`src/rtl/zrb_uart_rx_os8_pkg.sv`:
```
// zrb_uart_rx_os8 shared definitions.
// FSM state codes, oversample timing points and the majority-vote helper.
package zrb_uart_rx_os8_pkg;

  localparam int OVERSAMPLE = 8;
  localparam int CNT_W      = $clog2(OVERSAMPLE);

  localparam logic [1:0] S_IDLE  = 2'd0;
  localparam logic [1:0] S_START = 2'd1;
  localparam logic [1:0] S_DATA  = 2'd2;
  localparam logic [1:0] S_STOP  = 2'd3;

  localparam logic [CNT_W-1:0] SMP1_TICK = CNT_W'(3);
  localparam logic [CNT_W-1:0] SMP2_TICK = CNT_W'(4);
  localparam logic [CNT_W-1:0] VOTE_TICK = CNT_W'(5);
  localparam logic [CNT_W-1:0] LAST_TICK = CNT_W'(OVERSAMPLE - 1);

  function automatic logic maj3(input logic a,
                                input logic b,
                                input logic c);
    return (a & b) | (a & c) | (b & c);
  endfunction

endpackage

```
`src/rtl/zrb_uart_rx_os8_sync.sv`:
```
// zrb_sync_2ff: two-flop synchronizer for one asynchronous bit.
// RST_VAL lets an idle-high line come out of reset already idle.
module zrb_sync_2ff #(
  parameter logic RST_VAL = 1'b1
) (
  input  logic clk,
  input  logic reset,
  input  logic d_i,
  output logic q_o
);

  logic ff1_q;
  logic ff2_q;

  // two-stage metastability filter, runs every clk
  always_ff @(posedge clk) begin
    if (reset) begin
      ff1_q <= RST_VAL;
      ff2_q <= RST_VAL;
    end else begin
      ff1_q <= d_i;
      ff2_q <= ff1_q;
    end
  end

  assign q_o = ff2_q;

endmodule

```
`src/rtl/zrb_uart_rx_os8.sv`:
```
// zrb_uart_rx_os8: 8x oversampling UART receiver, 8N1, LSB first.
// Majority vote per bit, armed false-start guard, stop-bit framing check.
module zrb_uart_rx_os8
  import zrb_uart_rx_os8_pkg::*;
#(
  parameter int NUM_BITS = 8
) (
  input  logic       clk,
  input  logic       reset,
  input  logic       clk_en,
  input  logic       rx,
  output logic [7:0] data,
  output logic       valid,
  output logic       frame_err
);

  logic             rx_s;
  logic [1:0]       state_q, state_d;
  logic [CNT_W-1:0] cnt_q, cnt_d;
  logic [2:0]       bit_q, bit_d;
  logic [7:0]       shreg_q, shreg_d;
  logic [7:0]       data_q, data_d;
  logic             valid_q, valid_d;
  logic             ferr_q, ferr_d;
  logic             armed_q, armed_d;
  logic             smp1_q, smp1_d;
  logic             smp2_q, smp2_d;
  logic             vote;

  zrb_sync_2ff #(
    .RST_VAL(1'b1)
  ) u_sync (
    .clk  (clk),
    .reset(reset),
    .d_i  (rx),
    .q_o  (rx_s)
  );

  assign vote = maj3(smp1_q, smp2_q, rx_s);

  // next-state: FSM and counters advance only on oversample ticks
  always_comb begin
    state_d = state_q;
    cnt_d   = cnt_q;
    bit_d   = bit_q;
    shreg_d = shreg_q;
    data_d  = data_q;
    armed_d = armed_q;
    smp1_d  = smp1_q;
    smp2_d  = smp2_q;
    valid_d = 1'b0;
    ferr_d  = 1'b0;
    if (clk_en) begin
      cnt_d = cnt_q + CNT_W'(1);
      if (cnt_q == SMP1_TICK) smp1_d = rx_s;
      if (cnt_q == SMP2_TICK) smp2_d = rx_s;
      unique case (state_q)
        S_IDLE: begin
          cnt_d = '0;
          if (armed_q && !rx_s) begin
            state_d = S_START;
            cnt_d   = CNT_W'(1);
            armed_d = 1'b0;
          end else if (rx_s) begin
            armed_d = 1'b1;
          end
        end
        S_START: begin
          if (cnt_q == VOTE_TICK && vote) begin
            state_d = S_IDLE;
          end else if (cnt_q == LAST_TICK) begin
            state_d = S_DATA;
            bit_d   = '0;
          end
        end
        S_DATA: begin
          if (cnt_q == VOTE_TICK) begin
            shreg_d = {vote, shreg_q[7:1]};
          end
          if (cnt_q == LAST_TICK) begin
            if (bit_q == 3'(NUM_BITS - 1)) begin
              state_d = S_STOP;
            end else begin
              bit_d = bit_q + 3'd1;
            end
          end
        end
        S_STOP: begin
          if (cnt_q == VOTE_TICK) begin
            state_d = S_IDLE;
            if (vote) begin
              data_d  = shreg_q >> (8 - NUM_BITS);
              valid_d = 1'b1;
            end else begin
              ferr_d = 1'b1;
            end
          end
        end
        default: state_d = S_IDLE;
      endcase
    end
  end

  // state registers with synchronous reset
  always_ff @(posedge clk) begin
    if (reset) begin
      state_q <= S_IDLE;
      cnt_q   <= '0;
      bit_q   <= '0;
      shreg_q <= '0;
      data_q  <= '0;
      valid_q <= 1'b0;
      ferr_q  <= 1'b0;
      armed_q <= 1'b0;
      smp1_q  <= 1'b0;
      smp2_q  <= 1'b0;
    end else begin
      state_q <= state_d;
      cnt_q   <= cnt_d;
      bit_q   <= bit_d;
      shreg_q <= shreg_d;
      data_q  <= data_d;
      valid_q <= valid_d;
      ferr_q  <= ferr_d;
      armed_q <= armed_d;
      smp1_q  <= smp1_d;
      smp2_q  <= smp2_d;
    end
  end

  assign data      = data_q;
  assign valid     = valid_q;
  assign frame_err = ferr_q;

endmodule

```
`config.mk`:
```
export PLATFORM = ihp-sg13g2
export DESIGN_NAME = zrb_uart_rx_os8
export DESIGN_NICKNAME = d
export VERILOG_FILES = /design/src/rtl/zrb_uart_rx_os8_pkg.sv /design/src/rtl/zrb_uart_rx_os8_sync.sv /design/src/rtl/zrb_uart_rx_os8.sv
export SDC_FILE = /design/constraint.sdc
export NUM_CORES = 1
export LEC_CHECK = 0
export BUFFER_PORTS_ARGS = -buffer_cell sg13g2_buf_2
export CAP_MARGIN = 20
export CORE_UTILIZATION = 35
export DETAILED_ROUTE_END_ITERATION = 10
export PLACE_DENSITY = 0.61
export SLEW_MARGIN = 20
export SYNTH_ARGS = -nofsm -noshare
export SYNTH_HDL_FRONTEND = slang
export SYNTH_SLANG_ARGS = --single-unit
```
`constraint.sdc`:
```
create_clock -name clk -period 2.4 [get_ports clk]
set_input_delay 0.12 -clock clk [delete_from_list [all_inputs] [get_ports clk]]
set_output_delay 0.12 -clock clk [all_outputs]
set_load 0.03 [all_outputs]
```
==> metrics, run 1 <==
status=finished, final reports clean; Gate Count Post-Synth=162; Slew HR=84.0%; TritonCTS Buffers=9; critical-path cell list=nand3_1 -> nor4_2 -> buf_1 -> buf_1 -> nand2_1 -> a21oi_1; switching fraction of total power=13.9%; Fin Setup TNS=0 ns; clock latency at the later pin of the worst-skew pair=0.22 ns; Hold Path End=smp1_q$_SDFFE_PP0P_; PostCTS Resize Cnt=0; CTS tree=done; top_reg_cell synth=dfrbpq_1; start of the worst register-to-register path=cnt_q[0]$_SDFFE_PP0P_; CP dominant cell by count=buf_1; Hold WC Path Type=in2reg; Die X=124 um; Post-CTS Setup Bufs=0; Overall Global Routing Usage=4.01%; Flop pwr share=71.6%; Max Fclk=0.766 GHz; WL Metal2=2.29 mm; Post-layout nets=220; WP data arrival=1.40 ns; CP endpoint kind=register; Psw=0.000136 W; CTS root buffer=buf_4; Ys Warns=1; Core ar.=7680 um2; Well Taps=0; Buf/Inv on CP=2; min-delay src=reset; Lkg Pwr=289 nW; DR iter-0 viols=55; Metal3 wire len=1.70 mm; DP HPWL=3.01 mm; Critical R2R Capture=shreg_q[1]$_SDFFE_PP0P_; area grow syn2layout=15.1%; Max FO, Critical Path=8; Req. time, crit path=2.49 ns; crit start category=register; clock period minus worst slack=1.31 ns; Site Rows=23; delay-heaviest family, CP=simple AND/OR/NAND/NOR gates; vias in the first global route=1211; CTS max path bufs=2; H-tree depth=3; share of post-route cells with drive strength above 1=11.2%; Die Span Y=124 um; max cap viols=0; Unique masters post-synth=27; I/O pin cnt=14; Hold WS=0.0436 ns; reg-to-reg slack, setup=1.09 ns; Internal=0.000842 W; IO Port Bufs=13; Vias=1151; hold_buf cts=0; Clock Skews=0.00452 ns; Worst R2R Path Depth=6; RD Place Congestion=0.454; drt first pass iters=4; Largest stage delay, worst path=0.26 ns; final period utilization=54.4%; Seq/Total Area, Yosys=55.0%; max-slew violations=0; drt via density=5.35; total die area=15300 um2; wire length per cell=18.7 um; Detailed Route WL=4.02 mm; largest net degree at the start of global routing=9; first-pass GRT wire length=6.72 mm; Clk pwr share=26.4%; Metal4 WL post-DR=32 um; Synth Cell Area=2760 um2; worst vdd ir=1.92 mV; worst hold path cell count=2; Worst-path clk slew=0.04 ns; final hold vios=0; commonest non-fill, non-tap cells in the layout=dfrbpq_1, tiehi, a21oi_1; initial core utilization=35.9%; RSZ-0062 raised after global routing=no; setup violators final=0; initial antenna violation count=0; Post-DRT Antenna Nets=0; Gate power share=2.0%; Post-route DRC=0; Avg Inst Size Synth=17.0 um2; flops & latches, synth=31; GR Overflow Total=0; Power per Cell Area=308 nW/um2; max-fanout violation count=0; Worst Tran Pin Value=0.402 ns; Inserted Diodes=0; Setup Crit Path Kind=reg2reg; clk sinks=31; slowest stage cell, crit path=nand3_1
-- sequential cells by signal, summed over array words and instances (netlist names) --
name,count
data,8
shreg_q,8
bit_q,3
cnt_q,3
state_q,2
armed_q,1
frame_err,1
smp1_q,1
smp2_q,1
u_sync.ff1_q,1
u_sync.q_o,1
valid,1
-- synth_stat cells (3+ instances only) --
master / number / area [um2]
o21ai_1: 6 / 54.4
nand2b_1: 9 / 81.6
nor2b_1: 6 / 54.4
buf_1: 5 / 36.3
mux2_1: 4 / 72.6
a21oi_1: 27 / 245
nor3_1: 4 / 36.3
nor2_1: 11 / 79.8
nand2_1: 26 / 189
dfrbpq_1: 31 / 1520
nand3_1: 5 / 45.4
or2_1: 3 / 27.2
inv_1: 5 / 27.2
buf_8: 3 / 70.8
-- worst register-to-register path, stage by stage (launching register included) --
cell and delay [ns]:
dfrbpq_1 0.25, nand3_1 0.26, nor4_2 0.18, buf_1 0.17, buf_1 0.16, nand2_1 0.08
a21oi_1 0.08
-- layer usage --
metal,part of all wire [%],vias to the layer above,track usage [%]
Metal1,-,651,-
Metal2,57,493,11.0
Metal3,42,7,5.76
Metal4,0.80,0,0
Metal5,0,-,0
-- layout make-up --
class	instances	area [um2]
Timing Repair Buffer	22	183
Clock inverter	1	5.44
Clock buffer	9	131
Multi-Input combinational cell	116	1090
Sequential cell	31	1520
Tie cell	31	225
Inverter	5	27.2
Fill cell	489	4500
-- stage by stage --
step | setup WS (ns) | cell area [um2] | instances | util, % | total power, W
2_1_floorplan | 1.41 | 2980 | 192 | - | 0.000721
3_3_place_gp | 1.16 | 3040 | 205 | 39.6 | 0.000727
3_5_place_dp | 1.12 | 3040 | 205 | 39.6 | 0.000727
4_1_cts | 1.10 | 3180 | 215 | 41.4 | 0.000986
5_1_grt | 0.940 | 3180 | 215 | 41.4 | 0.00101
6_report | 1.09 | 3180 | 215 | 41.4 | 0.000978
-- how the worst max path moves through the flow --
stage          slack (ns)                   from                       to  depth (start not counted)
6_report             1.09  cnt_q[0]$_SDFFE_PP0P_  shreg_q[1]$_SDFFE_PP0P_                          6
5_1_grt              0.94  cnt_q[0]$_SDFFE_PP0P_  shreg_q[1]$_SDFFE_PP0P_                          6
4_1_cts              1.10  cnt_q[0]$_SDFFE_PP0P_  shreg_q[1]$_SDFFE_PP0P_                          6
3_5_place_dp         1.12  cnt_q[0]$_SDFFE_PP0P_  shreg_q[1]$_SDFFE_PP0P_                          6
3_3_place_gp         1.16  cnt_q[0]$_SDFFE_PP0P_  shreg_q[2]$_SDFFE_PP0P_                          6
2_1_floorplan        1.41  cnt_q[0]$_SDFFE_PP0P_  shreg_q[6]$_SDFFE_PP0P_                          6
-- cell families after synthesis --
group	count (synthesis)	share of synthesized area [%]
other cells	1	0.263
mux	4	2.63
compound gates	36	12.2
flops	31	55.0
buf+inv	14	5.39
simple gates	76	24.5
-- power groups by stage --
stage / combinational [W] / sequential (W) / clock, W
CTS: 0.0000191 / 0.000700 / 0.000267
detailed placement: 0.0000190 / 0.000708 / 0
floorplan: 0.0000139 / 0.000707 / 0
global placement: 0.0000192 / 0.000708 / 0
finish: 0.0000198 / 0.000700 / 0.000258
global route: 0.0000230 / 0.000700 / 0.000288
Power figures use the tool's default switching activity.
==> run 2: changes to the inputs <==
PLACE_DENSITY = 0.63   (was 0.61)
clock period = 1.1 ns   (was 2.4 ns; I/O delays follow)
==> run 2 against run 1 <==
Against the previous run: utilization up 1.3 points; global-route usage about the same; maximum frequency up 31%; routed wire length up 2.6%; sequential cell count unchanged; sequential power up 120%; via count up 2.9%; sequential share of layout area down 1.5 points; die area unchanged; clock power up 120%; largest cell class unchanged.
==> metrics, run 2 (same netlist as run 1, synthesis figures left out) <==
CTS tree=done; Power per Cell Area=656 nW/um2 (+110%); max-slew violations=0 (unchanged); TritonCTS Buffers=9 (unchanged); Hold WS=0.157 ns (+0.113 ns); first-pass GRT wire length=6.75 mm (+0.43%); H-tree depth=3 (unchanged); Vias=1184 (+2.9%); setup violators final=0 (unchanged); Lkg Pwr=281 nW (-2.5%); max cap viols=0 (unchanged); initial antenna violation count=0 (unchanged); Post-layout nets=230 (+4.5%); Well Taps=0 (unchanged); Psw=0.000309 W (+130%); Worst-path clk slew=0.04 ns (about the same); DR iter-0 viols=16 (-71%); Max FO, Critical Path=8 (unchanged); crit start category=register; Gate power share=2.3% (+0.3 points); Clk pwr share=26.7% (+0.3 points); largest net degree at the start of global routing=9 (unchanged); vias in the first global route=1183 (-2.3%); Max Fclk=1.00 GHz (+31%); Inserted Diodes=0 (unchanged); Post-route DRC=0 (unchanged); clk sinks=31 (unchanged); Site Rows=23 (unchanged); Flop pwr share=71.0% (-0.6 points); RD Place Congestion=0.456 (+0.37%); area grow syn2layout=18.7%; total power=0.00215 W (+120%); Hold WC Path Type=in2reg; worst vdd ir=3.60 mV (+87%); Core ar.=7680 um2 (unchanged); Req. time, crit path=1.20 ns (-1.29 ns); commonest non-fill, non-tap cells in the layout=dfrbpq_1, tiehi, a21oi_1; critical-path cell list=buf_1 -> and2_1 -> and3_1 -> mux2_1 -> nor2b_1; Post-DRT Antenna Nets=0 (unchanged); total die area=15300 um2 (unchanged); Die Span Y=124 um (unchanged); GR Overflow Total=0 (unchanged); status=finished, final reports clean; WP data arrival=1.10 ns (-0.30 ns); share of post-route cells with drive strength above 1=13.3% (+2.2 points); initial core utilization=35.9% (unchanged); CTS root buffer=buf_4; clock latency at the later pin of the worst-skew pair=0.22 ns (about the same); Die X=124 um (unchanged); IO Port Bufs=13 (unchanged); slowest stage cell, crit path=dfrbpq_1; CTS max path bufs=2 (unchanged); filler cell count in the final layout=498 (+1.8%); drt via density=5.26 (-1.7%); final period utilization=90.8% (+36 points); DP HPWL=2.97 mm (-1.0%); Final Core Density=42.7% (+1.3 points); post-route insts no fill=225 (+4.7%); final hold vios=0 (unchanged); max-fanout violation count=0 (unchanged); Slew HR=91.5% (+7.5 points); Clock Skews=0.00531 ns (+0.000795 ns); wire length per cell=18.4 um (-2.0%); switching fraction of total power=14.4% (+0.44 points); Fin Setup TNS=0 ns (unchanged); Worst Tran Pin Value=0.213 ns (-0.189 ns); Detailed Route WL=4.13 mm (+2.6%); Internal=0.00184 W (+120%); I/O pin cnt=14 (unchanged); RSZ-0062 raised after global routing=no; clock period minus worst slack=0.999 ns (-0.307 ns); CP endpoint kind=register; drt first pass iters=4 (unchanged); Setup Crit Path Kind=reg2reg; Overall Global Routing Usage=4.04% (+0.033 points); Largest stage delay, worst path=0.26 ns (about the same); placed instance count=212 (+3.4%)
-- run 2: changes by cell type in the layout (fill, tap and decap cells not counted) --
| cell | delta |
|---|---|
| buf_1 | +3 |
| dlygate4sd3_1 | +2 |
| and4_1 | -1 |
| buf_2 | +5 |
| and4_2 | +1 |
-- run 2: area by class of cell --
class                           instances  area (um2)  area share (%)
Clock buffer                            9         131            3.99
Clock inverter                          1        5.44           0.166
Inverter                                5        27.2           0.831
Multi-Input combinational cell        116        1090            33.2
Sequential cell                        31        1520            46.3
Tie cell                               31         225            6.87
Timing Repair Buffer                   32         283            8.64
-- run 2: per-layer routing --
| layer | wire length [um] | GRT usage, % | part of all wire, % | up-vias |
|---|---|---|---|---|
| Metal1 | - | - | - | 673 |
| Metal2 | 2280 | 11.1 | 55 | 495 |
| Metal3 | 1800 | 5.81 | 44 | 16 |
| Metal4 | 52 | 0 | 1.3 | 0 |
| Metal5 | 0 | 0 | 0 | - |
-- run 2: repair_timing --
item                       4_1_cts  5_1_grt
setup endpoints to repair        0       11
gates resized for setup          0        4
hold buffers                     2        0
hold endpoints to repair         2        0
setup buffers                    0        1
-- run 2: power by group through the flow --
| stage | clock (W) | sequential (W) | combinational, W |
|---|---|---|---|
| floorplan | 0 | 0.00154 | 0.0000303 |
| global placement | 0 | 0.00154 | 0.0000445 |
| detailed placement | 0 | 0.00154 | 0.0000444 |
| CTS | 0.000601 | 0.00153 | 0.0000488 |
| global route | 0.000636 | 0.00152 | 0.0000583 |
| finish | 0.000574 | 0.00153 | 0.0000503 |
-- run 2: final timing paths --
kind	from	endpoint	slack [ns]	cells after the start
min reg2reg	u_sync.ff1_q$_SDFF_PP1_	u_sync.q_o$_SDFF_PP1_	0.29	1
max reg2reg	cnt_q[1]$_SDFFE_PP0P_	smp1_q$_SDFFE_PP0P_	0.10	5
max	cnt_q[1]$_SDFFE_PP0P_	smp1_q$_SDFFE_PP0P_	0.10	5
min	clk_en	state_q[0]$_SDFFE_PP0P_	0.16	5
-- run 2: worst max-delay path: cells and delay by family (launching register included) --
family | cells | cell delay (ns)
buffers and inverters | 1 | 0.13
AND/OR/NAND/NOR | 3 | 0.33
flip-flops | 1 | 0.26
multiplexers | 1 | 0.16
-- run 2: per-stage QoR --
step	cell area, um2	setup slack (ns)
after global placement	3090	0.0993
after global routing	3280	0.00392
after CTS	3260	0.0578
after detailed placement	3090	0.0713
after floorplan	2980	0.114
final	3280	0.101
==> run 3: changes to the inputs <==
CORE_ASPECT_RATIO = 0.9   (was unset)
==> run 3 against run 2 <==
Against the previous run: via count is 1.8% higher; die area hardly changed; routed wire length is 3.4% higher; first-iteration DRC count grew to 2.5 times the previous value; setup slack worse by 0.034 ns; largest power group unchanged; sequential share of layout area is 0.65 points lower; total power is 0.46% lower; non-clock buffer count is 3 higher; clock skew is 0.0013 ns higher; cell count is 1.3% higher.
==> metrics, run 3 (same netlist as run 1, synthesis figures left out) <==
Fin Setup TNS=0 ns (unchanged); RD Place Congestion=0.452 (-0.72%); Detailed Route WL=4.27 mm (+3.4%); clock latency at the later pin of the worst-skew pair=0.23 ns (about the same); Well Taps=0 (unchanged); total die area=15300 um2 (about the same); final hold vios=0 (unchanged); CTS tree=done; Req. time, crit path=1.19 ns (about the same); Critical R2R Capture=data[4]$_SDFFE_PP0P_; Setup Crit Path Kind=reg2reg; crit start category=register; max-slew violations=0 (unchanged); commonest non-fill, non-tap cells in the layout=tiehi, dfrbpq_1, a21oi_1; drt via density=5.29 (+0.43%); I/O pin cnt=14 (unchanged); Max FO, Critical Path=8 (unchanged); Hold Path End=armed_q$_SDFFE_PP0P_; Max Fclk=0.968 GHz (-3.3%); Post-DRT Antenna Nets=0 (unchanged); Worst Tran Pin Value=0.226 ns (+0.0133 ns); vias in the first global route=1251 (+5.7%); Clock Skews=0.00664 ns (+0.00133 ns); Lkg Pwr=264 nW (-6.1%); TritonCTS Buffers=9 (unchanged); max-fanout violation count=0 (unchanged); commonest non-fill, non-tap cell in the layout=tiehi; initial core utilization=37.3% (+1.4 points); slowest stage cell, crit path=dfrbpq_2; Largest stage delay, worst path=0.19 ns (-0.07 ns); Slew HR=91.0% (-0.53 points); CP endpoint kind=register; max cap viols=0 (unchanged); reg-to-reg slack, setup=0.07 ns (-0.03 ns); fin area=3330 um2 (+1.6%); CTS root buffer=buf_4; Inserted Diodes=0 (unchanged); Hold WC Path Type=in2reg; clock period minus worst slack=1.03 ns (+0.0344 ns); min-delay src=clk_en; DP HPWL=3.10 mm (+4.1%); Overall Global Routing Usage=4.29% (+0.25 points); Vias=1205 (+1.8%); status=finished, final reports clean; Core ar.=7390 um2 (-3.7%); share of post-route cells with drive strength above 1=14.9% (+1.6 points); worst hold path cell count=3 (-2); Post-layout nets=233 (+1.3%); filler cell count in the final layout=454 (-8.8%); Worst-path clk slew=0.04 ns (about the same); critical-path cell list=nand3_1 -> buf_2 -> buf_1 -> nor4_2 -> buf_4 -> nand2_1 -> a21oi_1; Post-route DRC=0 (unchanged); first-pass GRT wire length=6.99 mm (+3.5%); post-route insts no fill=228 (+1.3%); drt first pass iters=4 (unchanged); initial antenna violation count=0 (unchanged); worst vdd ir=5.32 mV (+48%); WP data arrival=1.13 ns (+0.03 ns); CTS max path bufs=2 (unchanged); Die Span Y=119 um (-3.7%); clk sinks=31 (unchanged); GR Overflow Total=0 (unchanged); Final Core Density=45.0% (+2.3 points); RSZ-0062 raised after global routing=yes; IO Port Bufs=13 (unchanged); largest net degree at the start of global routing=9 (unchanged); start of the worst register-to-register path=cnt_q[0]$_SDFFE_PP0P_; Site Rows=21 (-8.7%); Power per Cell Area=643 nW/um2 (-2.0%); Worst R2R Path Depth=7 (+2); placed cell areas=3090 um2 (-0.23%); placed instance count=211 (-0.47%); setup violators final=0 (unchanged); wire length per cell=18.7 um (+2.1%); area grow syn2layout=20.6%; Hold WS=0.0307 ns (-0.126 ns); DR iter-0 viols=40 (+24); H-tree depth=3 (unchanged); final period utilization=93.9% (+3.1 points); Die X=129 um (+3.9%)
==> run 3: changes by cell type in the layout (fill, tap and decap cells not counted), sizes merged <==
cell,previous run,this run
buf,39,42
==> run 3: layout make-up <==
class                   count  area, um2  area share, %
tie cells                  31        225           6.76
inverters                   5       27.2          0.818
clock inverters             1       5.44          0.164
repair buffers             35        323           9.71
multi-input cells         116       1100           32.9
flip-flops and latches     31       1520           45.7
clock buffers               9        131           3.93
==> run 3: critical path: cells and delay by family (launching register included) <==
family,cells,cell delay (ns)
buffers and inverters,3,0.36
AO/OA/AOI/OAI,1,0.07
AND/OR/NAND/NOR,3,0.28
flip-flops,1,0.19
==> run 3: power by group <==
part,switching (W),internal (W),total (W)
Sequential,0.00000290,0.00152,0.00153
Combinational,0.0000340,0.0000165,0.0000504
Clock,0.000262,0.000301,0.000563
Total,0.000298,0.00184,0.00214
==> run 3: worst max path at each step <==
stage / cells past startpoint / end / from / slack [ns]
after floorplan: 6 / shreg_q[6]$_SDFFE_PP0P_ / cnt_q[0]$_SDFFE_PP0P_ / 0.11
after global placement: 6 / shreg_q[2]$_SDFFE_PP0P_ / cnt_q[0]$_SDFFE_PP0P_ / 0.07
after detailed placement: 6 / shreg_q[4]$_SDFFE_PP0P_ / cnt_q[0]$_SDFFE_PP0P_ / 0.04
after CTS: 6 / shreg_q[4]$_SDFFE_PP0P_ / cnt_q[0]$_SDFFE_PP0P_ / 0.03
after global routing: 6 / shreg_q[0]$_SDFFE_PP0P_ / cnt_q[0]$_SDFFE_PP0P_ / -0.01
final: 7 / data[4]$_SDFFE_PP0P_ / cnt_q[0]$_SDFFE_PP0P_ / 0.07
==> run 3: stage by stage <==
| step | setup slack (ns) | total power [W] |
|---|---|---|
| global placement | 0.0659 | 0.00159 |
| floorplan | 0.114 | 0.00157 |
| global route | -0.0149 | 0.00222 |
| detailed placement | 0.0393 | 0.00159 |
| finish | 0.0666 | 0.00214 |
| CTS | 0.0291 | 0.00216 |
==> run 3: repair_timing <==
item | 4_1_cts | 5_1_grt
hold buffers | 2 | 0
hold endpoints to repair | 2 | 0
resized for setup | 0 | 9
setup endpoints to repair | 0 | 15
setup buffers | 0 | 5
==> run 3: layer usage <==
layer	routed length, um	GRT usage (%)	share of wire (%)	vias to the layer above
Metal5	0	0	0	-
Metal4	55	0	1.3	0
Metal3	1980	7.40	46	11
Metal2	2230	10.0	52	521
Metal1	-	-	-	673
